[config.mk]
export PLATFORM = ihp-sg13g2
export DESIGN_NAME = i2s_tx_stage
export DESIGN_NICKNAME = d
export VERILOG_FILES = /design/src/rtl/i2s_tx_stage.sv
export SDC_FILE = /design/constraint.sdc
export NUM_CORES = 1
export LEC_CHECK = 0
export ABC_CLOCK_PERIOD_IN_PS = 2400
export BUFFER_PORTS_ARGS = -buffer_cell sg13g2_buf_2
export CORE_ASPECT_RATIO = 1.2
export CORE_MARGIN = 22
export CORE_UTILIZATION = 55
export CTS_BUF_LIST = sg13g2_buf_4 sg13g2_buf_8
export DETAILED_ROUTE_END_ITERATION = 10
export PLACE_DENSITY_LB_ADDON = 0.15
export SLEW_MARGIN = 15
export SYNTH_ARGS = -nofsm -noshare
export SYNTH_HDL_FRONTEND = slang
export SYNTH_SLANG_ARGS = --single-unit
[constraint.sdc]
create_clock -name clk -period 2.4 [get_ports clk]
set_input_delay 0.12 -clock clk [delete_from_list [all_inputs] [get_ports clk]]
set_output_delay 0.12 -clock clk [all_outputs]
set_load 0.005 [all_outputs]
[src/rtl/i2s_tx_stage.sv]
`default_nettype none
// ============================================================================
// Module : i2s_tx_stage
// Mono sample FIFO feeding a Philips-I2S serialiser (sample sent on L and R),
// with sticky overflow/underrun flags. Define I2S_TX_HOLD_ON_UNDERRUN_EN to
// repeat the previous sample on underrun instead of sending silence.
// Rev    : 1.0
// ============================================================================
module i2s_tx_stage #(
    parameter int DATA_WIDTH = 32,
    parameter int OUT_WIDTH  = 24,
    parameter int BCLK_DIV   = 16,
    parameter int FIFO_DEPTH = 4
) (
    input  logic                               clk,
    input  logic                               reset,
    input  logic                               sample_valid,
    input  logic [DATA_WIDTH-1:0]              audio_in,
    input  logic                               enable,
    input  logic                               clear_status,
    output logic                               i2s_bclk,
    output logic                               i2s_lrclk,
    output logic                               i2s_sdata,
    output logic [$clog2(FIFO_DEPTH+1)-1:0]    fifo_level,
    output logic                               overflow,
    output logic                               underrun
);
    localparam int LW = $clog2(FIFO_DEPTH + 1);
    localparam int PW = $clog2(FIFO_DEPTH);
    localparam int DW = (BCLK_DIV > 1) ? $clog2(BCLK_DIV) : 1;
    localparam logic [DW-1:0] C_DIV_LAST   = DW'(BCLK_DIV - 1);
    localparam logic [LW-1:0] C_LEVEL_FULL = LW'(FIFO_DEPTH);
    localparam logic [5:0]    C_LAST_BIT   = 6'(OUT_WIDTH);

    typedef enum logic [0:0] {IDLE = 1'b0, RUN = 1'b1} state_t;

    state_t                 state_q, state_d;
    logic [DW-1:0]          div_q, div_d;
    logic                   bclk_q, bclk_d;
    logic [5:0]             bit_q, bit_d;
    logic                   lrclk_q, lrclk_d;
    logic                   sdata_q, sdata_d;
    logic [OUT_WIDTH-1:0]   hold_q, hold_d;
    logic [PW-1:0]          wptr_q, wptr_d;
    logic [PW-1:0]          rptr_q, rptr_d;
    logic [LW-1:0]          level_q, level_d;
    logic                   overflow_q, overflow_d;
    logic                   underrun_q, underrun_d;
    logic [OUT_WIDTH-1:0]   fifo_mem_q [FIFO_DEPTH];

    logic                   w_empty, w_full, w_fall, w_frame_start, w_pop, w_wr;
    logic [OUT_WIDTH-1:0]   w_sample, w_head;

    // Slot bit 0 is the I2S one-bit delay; bits 1..OUT_WIDTH carry the sample MSB first.
    function automatic logic slot_bit(input logic [OUT_WIDTH-1:0] smp, input logic [5:0] b);
        logic [5:0]           s;
        logic [OUT_WIDTH-1:0] sh;
        s  = {1'b0, b[4:0]};
        sh = smp >> (C_LAST_BIT - s);
        return (s != 6'd0) && (s <= C_LAST_BIT) && sh[0];
    endfunction

    assign w_sample      = audio_in[DATA_WIDTH-1 -: OUT_WIDTH];
    assign w_head        = fifo_mem_q[rptr_q];
    assign w_empty       = (level_q == '0);
    assign w_full        = (level_q == C_LEVEL_FULL);
    assign w_fall        = (state_q == RUN) && enable && (div_q == C_DIV_LAST) && bclk_q;
    assign w_frame_start = ((state_q == IDLE) && enable) || (w_fall && (bit_q == 6'd63));
    assign w_pop         = w_frame_start && !w_empty;
    // A pop in the same cycle frees a slot, so a write into a full FIFO still lands.
    assign w_wr          = sample_valid && (!w_full || w_pop);

    generate
        if (DATA_WIDTH > OUT_WIDTH) begin : g_unused_lsbs
            logic w_unused_lsbs;
            assign w_unused_lsbs = ^audio_in[DATA_WIDTH-OUT_WIDTH-1:0];
        end
    endgenerate

    always_comb begin
        state_d    = state_q;
        div_d      = div_q;
        bclk_d     = bclk_q;
        bit_d      = bit_q;
        lrclk_d    = lrclk_q;
        sdata_d    = sdata_q;
        hold_d     = hold_q;
        wptr_d     = wptr_q;
        rptr_d     = rptr_q;

        case (state_q)
            IDLE: begin
                div_d   = '0;
                bclk_d  = 1'b0;
                bit_d   = 6'd0;
                lrclk_d = 1'b0;
                sdata_d = 1'b0;
                if (enable) state_d = RUN;
            end
            RUN: begin
                if (!enable) begin
                    state_d = IDLE;
                    div_d   = '0;
                    bclk_d  = 1'b0;
                    bit_d   = 6'd0;
                    lrclk_d = 1'b0;
                    sdata_d = 1'b0;
                end else if (div_q == C_DIV_LAST) begin
                    div_d  = '0;
                    bclk_d = !bclk_q;
                    // Data and word select move only on the falling bclk edge.
                    if (bclk_q) begin
                        bit_d   = bit_q + 6'd1;
                        lrclk_d = bit_d[5];
                        sdata_d = slot_bit(hold_q, bit_d);
                    end
                end else begin
                    div_d = div_q + DW'(1);
                end
            end
            default: state_d = IDLE;
        endcase

        if (w_pop) begin
            hold_d = w_head;
        end else if (w_frame_start) begin
`ifdef I2S_TX_HOLD_ON_UNDERRUN_EN
            hold_d = hold_q;
`else
            hold_d = '0;
`endif
        end

        if (w_wr)  wptr_d = wptr_q + PW'(1);
        if (w_pop) rptr_d = rptr_q + PW'(1);
        level_d    = level_q + LW'(w_wr) - LW'(w_pop);
        overflow_d = (sample_valid && w_full && !w_pop) || (overflow_q && !clear_status);
        underrun_d = (w_frame_start && w_empty) || (underrun_q && !clear_status);
    end

    always_ff @(posedge clk or posedge reset) begin
        if (reset) begin
            state_q    <= IDLE;
            div_q      <= '0;
            bclk_q     <= 1'b0;
            bit_q      <= 6'd0;
            lrclk_q    <= 1'b0;
            sdata_q    <= 1'b0;
            hold_q     <= '0;
            wptr_q     <= '0;
            rptr_q     <= '0;
            level_q    <= '0;
            overflow_q <= 1'b0;
            underrun_q <= 1'b0;
        end else begin
            state_q    <= state_d;
            div_q      <= div_d;
            bclk_q     <= bclk_d;
            bit_q      <= bit_d;
            lrclk_q    <= lrclk_d;
            sdata_q    <= sdata_d;
            hold_q     <= hold_d;
            wptr_q     <= wptr_d;
            rptr_q     <= rptr_d;
            level_q    <= level_d;
            overflow_q <= overflow_d;
            underrun_q <= underrun_d;
        end
    end

    always_ff @(posedge clk) begin
        if (w_wr) fifo_mem_q[wptr_q] <= w_sample;
    end

    assign i2s_bclk   = bclk_q;
    assign i2s_lrclk  = lrclk_q;
    assign i2s_sdata  = sdata_q;
    assign fifo_level = level_q;
    assign overflow   = overflow_q;
    assign underrun   = underrun_q;

endmodule
`default_nettype wire

==> flow_summary.toml, run 1 <==
[clocking]
cts_max_level = 5
clock_path_buffers = 3
numCtsBuffers = 49
cts_hold_buf = 2
clock_latency_ns = 0.30
cts_tree = "done"
postCtsSetupBuffers = 0
clk_pin_slew_worst_paths_ns = 0.03
post_cts_resized = 0
clock_sinks = 142
cts_root_buf = "buf_8"

[cells_and_area]
regArea_mm2 = 0.00696
fin_nets = 714
multi_input_area_mm2 = 0.00448
syn2layout_area_growth_pct = 17.1
n_antenna_cell = 0
drive_above_1_share = 0.132
n_fill_cell = 979

[floorplanning]
ios = 45
dieArea_mm2 = 0.0369
core_area_mm2 = 0.0214
die_w_um = 179
taps = 0
start_util = 0.562
die_h_um = 206
std_cell_rows = 42

[synthesis]
synth_top_area_frac = 0.578
synth_top_area_cell = "dfrbpq_1"
synth_cell_types = 33
synthTopCellsByCount = "dfrbpq_1 (142), mux2_1 (104), nand2_1 (59)"
ys.flop_type = "dfrbpq_1"
ys_ff_latch = 142
postSynthCellCount = 486
syn-mean-instance-area_um2 = 24.8
netlist_area_mm2 = 0.0120
synth.most_common_cell = "dfrbpq_1"
synth.area.top_cells = "dfrbpq_1 (58%), mux2_1 (16%), mux4_1 (8.9%)"
seq_area_frac_synth = 0.578
ys_warn_count = 1

[drt]
wl_metal2_um = 10000
drtAntennaViolNets = 0
viasPerCell = 5.81
num_vias = 4006
routed-wl-metal3_um = 7970
dr.pass1.iters = 4
dr_wl_metal4_um = 135
drt-initial-drc-count = 186
drcViolationCount = 0
wl_per_cell_um = 26.3
wl_um = 18100
top_layer = "Metal4"

[global_routing]
grt-ovfl-total = 0
grt_pass1_wl_um = 29400
grt_pass1_vias = 4478
grtUsageTotal = 0.0697
antenna_found_initial = 0
grt_max_degree = 17

[setup_path]
end_kind = "flip-flop"
path_class = "reg -> reg"
cp_max_fo = 8
crit_path_max_incr_delay_ns = 0.35
required_ns = 2.58
cp_slowest_cell = "nand2_1"
crit_chain = "nand4_1 > or4_1 > a21oi_2 > nand2_1 > buf_2 > mux2_1"
startpoint_type = "flip-flop"
cp.arrival_ns = 2.07

[outcome]
outcome = "complete, but fails checks"
violations = "fanout limit"

[power]
vdd_ir_drop_max_uv = 5260
p_leak_uw = 0.559
powerDensity_mw_per_mm2 = 668

[place]
port_buffers = 36
dp_slack_ns = 0.473
gp_congestion = 0.477
post-dp-hpwl_um = 13200

[sta]
slew-limit-headroom = 0.828
clock.fmax_ghz = 0.530
drv_fanout = 1
worst_slack_ns = 0.514
period_minus_slack_ns = 1.89
skew_ns = 0.00543
totalNegativeSetupSlack_ns = 0
tightest_slew_ns = 0.430
setup_viol = 0
drv_slew = 0
rsz0062_at_grt = "false"
final_hold_viol_count = 0
fin_crit_sh = 0.786

[worst_hold_path]
hold_path.class = "in -> reg"

[job]
maxCapViolCount = 0
routing by layer:
metal,global-route usage,vias to the layer above
Metal5,0,-
Metal4,0,0
Metal3,0.108,28
Metal1,-,2168
Metal2,0.178,1810
area by class of cell:
cell class	instances	area share
flip-flops and latches	142	0.493
multi-input cells	298	0.318
tie cells	96	0.0494
inverters	8	0.00309
repair buffers	82	0.0488
clock inverters	14	0.00541
clock buffers	49	0.0820
cell usage in the layout (no fill, tap or decap), types with 2 or more instances in the layout:
cell and count:
nor4_1 3, a21o_1 4, or4_1 2, inv_1 22, nand3b_1 4, nor2b_1 2
buf_1 39, or2_1 4, nand4_1 3, dlygate4sd3_1 2, tiehi 96, nand3_1 3
nor2_1 19, xnor2_1 8, and2_1 3, buf_8 49, mux4_1 28, dfrbpq_1 142
mux2_1 104, and4_1 2, nand2_1 59, nand2b_1 2, o21ai_1 29, buf_2 41
nor3_1 3, a21oi_1 4, xor2_1 7
critical path: cells and delay by family (launching register included):
| family | cells | cell delay (ns) |
|---|---|---|
| compound gates | 1 | 0.12 |
| flops | 1 | 0.30 |
| mux | 1 | 0.16 |
| simple gates | 3 | 0.93 |
| buf+inv | 1 | 0.25 |
flip-flops by register name, indices dropped and copies added (netlist names):
signal      count
wptr_q          2
hold_q         24
fifo_level      3
fifo_mem_q     96
overflow        1
i2s_sdata       1
rptr_q          2
state_q         1
i2s_bclk        1
div_q           4
bit_q           6
underrun        1
final timing paths:
check                        startpoint                 to  slack, ns  cells after the start
max                            bit_q[2]   fifo_mem_q[3][8]       0.51                      6
min                        audio_in[27]  fifo_mem_q[2][19]       0.04                      2
max reg2reg                    bit_q[2]   fifo_mem_q[3][8]       0.51                      6
min reg2reg                   hold_q[6]          hold_q[6]       0.28                      2
max in group asynchronous         reset         hold_q[19]       1.58                      5
min in group asynchronous         reset          hold_q[1]       0.18                      2
power breakdown:
part	internal, uW	total, uW	switching (uW)
clock network	1510	2270	766
logic	1290	2060	772
registers	4690	5090	398
cell families after synthesis:
kind of cell           synth area share
XOR/XNOR                         0.0181
other                          0.000603
flip-flops                        0.578
AO/OA/AOI/OAI                    0.0324
multiplexers                      0.245
AND/OR/NAND/NOR                  0.0764
buffers and inverters            0.0496
through the flow:
stage / total power (uW) / area [um^2] / cells / hold WS (ns) / utilization
after CTS: 9500 / 14100 / 689 / 0.0171 / 0.658
after global routing: 9840 / 14100 / 689 / 0.0143 / 0.658
after floorplan: 6770 / 12700 / 581 / 0.152 / -
after global placement: 7120 / 12800 / 624 / 0.250 / 0.599
after detailed placement: 7200 / 12800 / 624 / 0.253 / 0.599
final: 9420 / 14100 / 689 / 0.0366 / 0.658
Power figures use the tool's default switching activity.
==> run 2: changes to the inputs <==
--- a/config.mk
+++ b/config.mk
@@ -5,7 +5,7 @@
 export SDC_FILE = /design/constraint.sdc
 export NUM_CORES = 1
 export LEC_CHECK = 0
-export ABC_CLOCK_PERIOD_IN_PS = 2400
+export ABC_CLOCK_PERIOD_IN_PS = 1600
 export BUFFER_PORTS_ARGS = -buffer_cell sg13g2_buf_2
 export CORE_ASPECT_RATIO = 1.2
 export CORE_MARGIN = 22
==> constraint.sdc (replaced) <==
create_clock -name clk -period 1.6 [get_ports clk]
set_input_delay 0.08 -clock clk [delete_from_list [all_inputs] [get_ports clk]]
set_output_delay 0.08 -clock clk [all_outputs]
set_load 0.005 [all_outputs]
==> flow_summary.toml, run 2 (synthesis gave the netlist of run 1 again) <==
[cells_and_area]
largest_register_ffs = 96
layout_commonest_cell = "dfrbpq_1"
n_fill_cell = 912
syn2layout_area_growth_pct = 22.8
drive_above_1_share = 0.153
regArea_mm2 = 0.00696
final_cell_mix = "dfrbpq_1 (142), mux2_1 (104), tiehi (96)"
reg_top3 = "fifo_mem_q (96), hold_q (24), bit_q (6)"
stdcell_count = 734
largest_register = "fifo_mem_q"
n_antenna_cell = 0
finish.instance_area_mm2 = 0.0148
fin_nets = 759
multi_input_area_mm2 = 0.00448

[clocking]
clk_pin_slew_worst_paths_ns = 0.03
numCtsBuffers = 49
cts_root_buf = "buf_8"
clock_sinks = 142
clock_latency_ns = 0.30
clock_path_buffers = 3
cts_tree = "done"
cts_max_level = 5

[drt]
drcViolationCount = 0
wl_um = 19200
dr.pass1.iters = 5
viasPerCell = 5.72
num_vias = 4196
drtAntennaViolNets = 0
drt-initial-drc-count = 204
wl_per_cell_um = 26.2

[sta]
setup_viol = 0
rsz0062_at_grt = "false"
fin_crit_sh = 0.911
clock.fmax_ghz = 0.686
totalNegativeSetupSlack_ns = 0
drv_slew = 0
final_hold_viol_count = 0
drv_fanout = 1
skew_ns = 0.00838
period_minus_slack_ns = 1.46
tightest_slew_ns = 0.333
slew-limit-headroom = 0.867
worst_slack_ns = 0.142

[global_routing]
grt-ovfl-total = 0
grtUsageTotal = 0.0744
antenna_found_initial = 0
top_usage_layer = "Metal2"
use_metal3 = 0.107
use_metal4 = 0.00123
metal2_usage = 0.199
grt_pass1_wl_um = 31000
grt_pass1_vias = 4622
grt_max_degree = 17

[place]
port_buffers = 36
dp_slack_ns = 0.0676
dpl.cell_count = 643
gp_congestion = 0.484
placed_area_mm2 = 0.0131
post-dp-hpwl_um = 13900

[setup_path]
path_class = "reg -> reg"
crit_path_max_incr_delay_ns = 0.25
cp_max_fo = 8
cp_top_family = "simple AND/OR/NAND/NOR gates"
required_ns = 1.78
crit_chain = "nand2_1 > or4_1 > a21o_1 > nand3b_1 > buf_4 > buf_4 > mux2_1"
end_kind = "flip-flop"
cp.arrival_ns = 1.63
cp_num_buf_inv = 2
cp_slowest_cell = "dfrbpq_1"
startpoint_type = "flip-flop"
cpMostUsedCell = "buf_4"

[floorplanning]
dieArea_mm2 = 0.0369
die_w_um = 179
core_area_mm2 = 0.0214
std_cell_rows = 42
taps = 0
ios = 45
start_util = 0.562
die_h_um = 206

[power]
powerDensity_mw_per_mm2 = 969
p_total_uw = 14300
vdd_ir_drop_max_uv = 17400
p_leak_uw = 0.533

[outcome]
violations = "fanout limit"
outcome = "complete, but fails checks"

[worst_hold_path]
hold_path.class = "in -> reg"

[job]
maxCapViolCount = 0
-- run 2: cell types whose count changed in the layout (fill, tap and decap cells not counted) --
| cell | previous run | this run |
|---|---|---|
| buf_2 | 41 | 47 |
| buf_4 | 0 | 12 |
| buf_8 | 49 | 51 |
| dlygate4sd3_1 | 2 | 27 |
| or3_1 | 1 | 0 |
| or3_2 | 0 | 1 |
-- run 2: stage by stage --
step / util / hold WS [ns]
4_1_cts: 0.689 / 0.000693
3_5_place_dp: 0.612 / 0.208
3_3_place_gp: 0.612 / 0.207
6_report: 0.690 / 0.0572
5_1_grt: 0.690 / 0.0440
2_1_floorplan: - / 0.112
-- run 2: power breakdown --
part / switching (uW) / internal [uW]
Clock: 1150 / 2260
Sequential: 595 / 7030
Combinational: 1240 / 2050
Total: 2980 / 11300
-- run 2: layout make-up --
cell class,instances,area share
repair buffers,127,0.0928
clock buffers,49,0.0782
multi-input cells,298,0.303
flip-flops and latches,142,0.471
tie cells,96,0.0471
inverters,8,0.00295
clock inverters,14,0.00515
-- run 2: worst paths after layout --
path | start | to | slack (ns) | cells after the start
min in group asynchronous | reset | bit_q[3] | 0.13 | 2
hold / removal | sample_valid | wptr_q[1] | 0.06 | 4
setup reg to reg | bit_q[3] | fifo_mem_q[2][18] | 0.14 | 7
hold reg to reg | hold_q[19] | hold_q[19] | 0.28 | 2
max in group asynchronous | reset | hold_q[14] | 1.02 | 4
setup / recovery | bit_q[3] | fifo_mem_q[2][18] | 0.14 | 7
-- run 2: worst reg2reg max path, stage by stage (launching register included) --
cell      delay, ns
dfrbpq_1       0.25
nand2_1        0.14
or4_1          0.23
a21o_1         0.15
nand3b_1       0.14
buf_4          0.14
buf_4          0.13
mux2_1         0.16
-- run 2: routing by layer --
layer	part of all wire	up-vias	wire length, um
Metal2	0.58	1901	11100
Metal4	0.010	0	201
Metal5	0	-	0
Metal3	0.41	32	7950
Metal1	-	2263	-
-- run 2: repair_timing --
| action | 4_1_cts | 5_1_grt |
|---|---|---|
| setup endpoints to repair | 0 | 28 |
| hold buffers | 26 | 1 |
| endpoints found under the hold margin | 87 | 1 |
| setup buffers | 0 | 1 |
| gates resized for setup | 0 | 1 |
==> run 3: changes to the inputs <==
--- a/config.mk
+++ b/config.mk
@@ -5,7 +5,7 @@
 export SDC_FILE = /design/constraint.sdc
 export NUM_CORES = 1
 export LEC_CHECK = 0
-export ABC_CLOCK_PERIOD_IN_PS = 1600
+export ABC_CLOCK_PERIOD_IN_PS = 1490
 export BUFFER_PORTS_ARGS = -buffer_cell sg13g2_buf_2
 export CORE_ASPECT_RATIO = 1.2
 export CORE_MARGIN = 22
==> constraint.sdc (replaced) <==
create_clock -name clk -period 1.49 [get_ports clk]
set_input_delay 0.0745 -clock clk [delete_from_list [all_inputs] [get_ports clk]]
set_output_delay 0.0745 -clock clk [all_outputs]
set_load 0.005 [all_outputs]
==> flow_summary.toml, run 3 (synthesis gave the netlist of run 1 again) <==
[global_routing]
grt_pass1_wl_um = 30000
grt_pass1_vias = 4584
grt_max_degree = 17
grt-ovfl-total = 0
grtUsageTotal = 0.0713
antenna_found_initial = 0

[clocking]
clock_sinks = 142
clk_pin_slew_worst_paths_ns = 0.03
cts_max_level = 5
numCtsBuffers = 49
cts_root_buf = "buf_8"
clock_latency_ns = 0.30
clock_path_buffers = 3
cts_tree = "done"

[sta]
slew-limit-headroom = 0.867
skew_ns = 0.00472
tightest_slew_ns = 0.334
clock.fmax_ghz = 0.699
drv_fanout = 1
period_minus_slack_ns = 1.43
setup_viol = 0
drv_slew = 0
final_hold_viol_count = 0
rsz0062_at_grt = "false"
holdWs_ns = 0.0121
fin_crit_sh = 0.961

[setup_path]
r2r_cells = 7
r2r-start = "bit_q[0]"
path_class = "reg -> reg"
cp_max_fo = 7
cp.arrival_ns = 1.59
cp_slowest_cell = "buf_1"
required_ns = 1.65
end_kind = "flip-flop"
crit_path_max_incr_delay_ns = 0.27
cpMostUsedCell = "buf_1"
crit_chain = "buf_1 > buf_1 > mux2_1 > mux4_1 > nand4_1 > a21o_1 > o21ai_1"
r2r_slack_ns = 0.06
reg2reg_to = "i2s_sdata"
startpoint_type = "flip-flop"

[place]
gp_congestion = 0.481
post-dp-hpwl_um = 13800
port_buffers = 36
dpl.cell_count = 648

[power]
vdd_ir_drop_max_uv = 16700
powerDensity_mw_per_mm2 = 1030
p_leak_uw = 0.514

[worst_hold_path]
holdCritStartpoint = "sample_valid"
hold_path_end = "overflow"
hold_depth = 3
hold_path.class = "in -> reg"

[job]
maxCapViolCount = 0

[cells_and_area]
largest_register = "fifo_mem_q"
multi_input_area_mm2 = 0.00450
largest_register_ffs = 96
n_antenna_cell = 0
final_cell_mix = "dfrbpq_1 (141), mux2_1 (104), tiehi (96)"
n_fill_cell = 956
stdcell_count = 742
layout_commonest_cell = "dfrbpq_1"
syn2layout_area_growth_pct = 24.5
fin_nets = 767
regArea_mm2 = 0.00696
drive_above_1_share = 0.160
reg_top3 = "fifo_mem_q (96), hold_q (24), bit_q (6)"

[drt]
wl_um = 19000
drt-initial-drc-count = 176
drtAntennaViolNets = 0
viasPerCell = 5.71
wl_per_cell_um = 25.6
drcViolationCount = 0
dr.pass1.iters = 4
num_vias = 4234

[floorplanning]
core_area_mm2 = 0.0214
taps = 0
die_h_um = 206
ios = 45
die_w_um = 179
dieArea_mm2 = 0.0369
start_util = 0.562
std_cell_rows = 42

[outcome]
outcome = "complete, but fails checks"
violations = "fanout limit"
## run 3: cell types whose count changed in the layout (fill, tap and decap cells not counted), sizes merged
cell | previous run | this run
buf | 149 | 158
dlygate4sd3 | 27 | 26
## run 3: cell type report
class,instances,share of cell area
clock buffers,49,0.0771
clock inverters,14,0.00508
inverters,8,0.00290
multi-input cells,298,0.300
flip-flops and latches,142,0.464
tie cells,96,0.0465
repair buffers,135,0.105
## run 3: routing by layer
layer | up-vias | GRT usage | wire length (um)
Metal5 | - | 0 | 18
Metal4 | 2 | 0 | 170
Metal3 | 38 | 0.110 | 7960
Metal2 | 1927 | 0.183 | 10800
Metal1 | 2267 | - | -
## run 3: where the power goes
group | internal [uW] | switching, uW
clock network | 2430 | 1230
logic | 2340 | 1330
registers | 7550 | 643
total | 12300 | 3200
## run 3: how the worst max path moves through the flow
| stage | from | end | slack, ns |
|---|---|---|---|
| 2_1_floorplan | bit_q[2] | fifo_mem_q[0][10] | 0.09 |
| 3_3_place_gp | div_q[3] | fifo_mem_q[1][11] | 0.02 |
| 3_5_place_dp | div_q[3] | fifo_mem_q[1][9] | -0.02 |
| 4_1_cts | div_q[3] | fifo_mem_q[0][8] | 0.02 |
| 5_1_grt | bit_q[0] | i2s_sdata | 0.0003 |
| 6_report | bit_q[0] | i2s_sdata | 0.06 |
## run 3: repair_timing
item                       in CTS  in global routing
setup buffers                   1                  4
setup endpoints to repair      19                 87
resized for setup               0                  5
hold buffers                   26                  0
hold endpoints to repair       96                  0
pin swaps                       0                  4
## run 3: worst max-delay path, delay by kind of cell, from the launching register on
kind | cells | cell delay, ns
AO/OA/AOI/OAI | 2 | 0.20
buffers and inverters | 2 | 0.47
flip-flops | 1 | 0.18
multiplexers | 2 | 0.33
AND/OR/NAND/NOR | 1 | 0.13
## run 3: per-stage QoR
step                total power, uW  worst slack [ns]  utilization  instance area [um^2]  setup TNS [ns]
floorplan                     10900            0.0899            -                 12700               0
global placement              11700            0.0203        0.619                 13300               0
detailed placement            11800           -0.0153        0.619                 13300          -0.111
CTS                           15600            0.0153        0.697                 14900               0
global route                  16100          0.000263        0.700                 15000               0
finish                        15500            0.0584        0.700                 15000               0
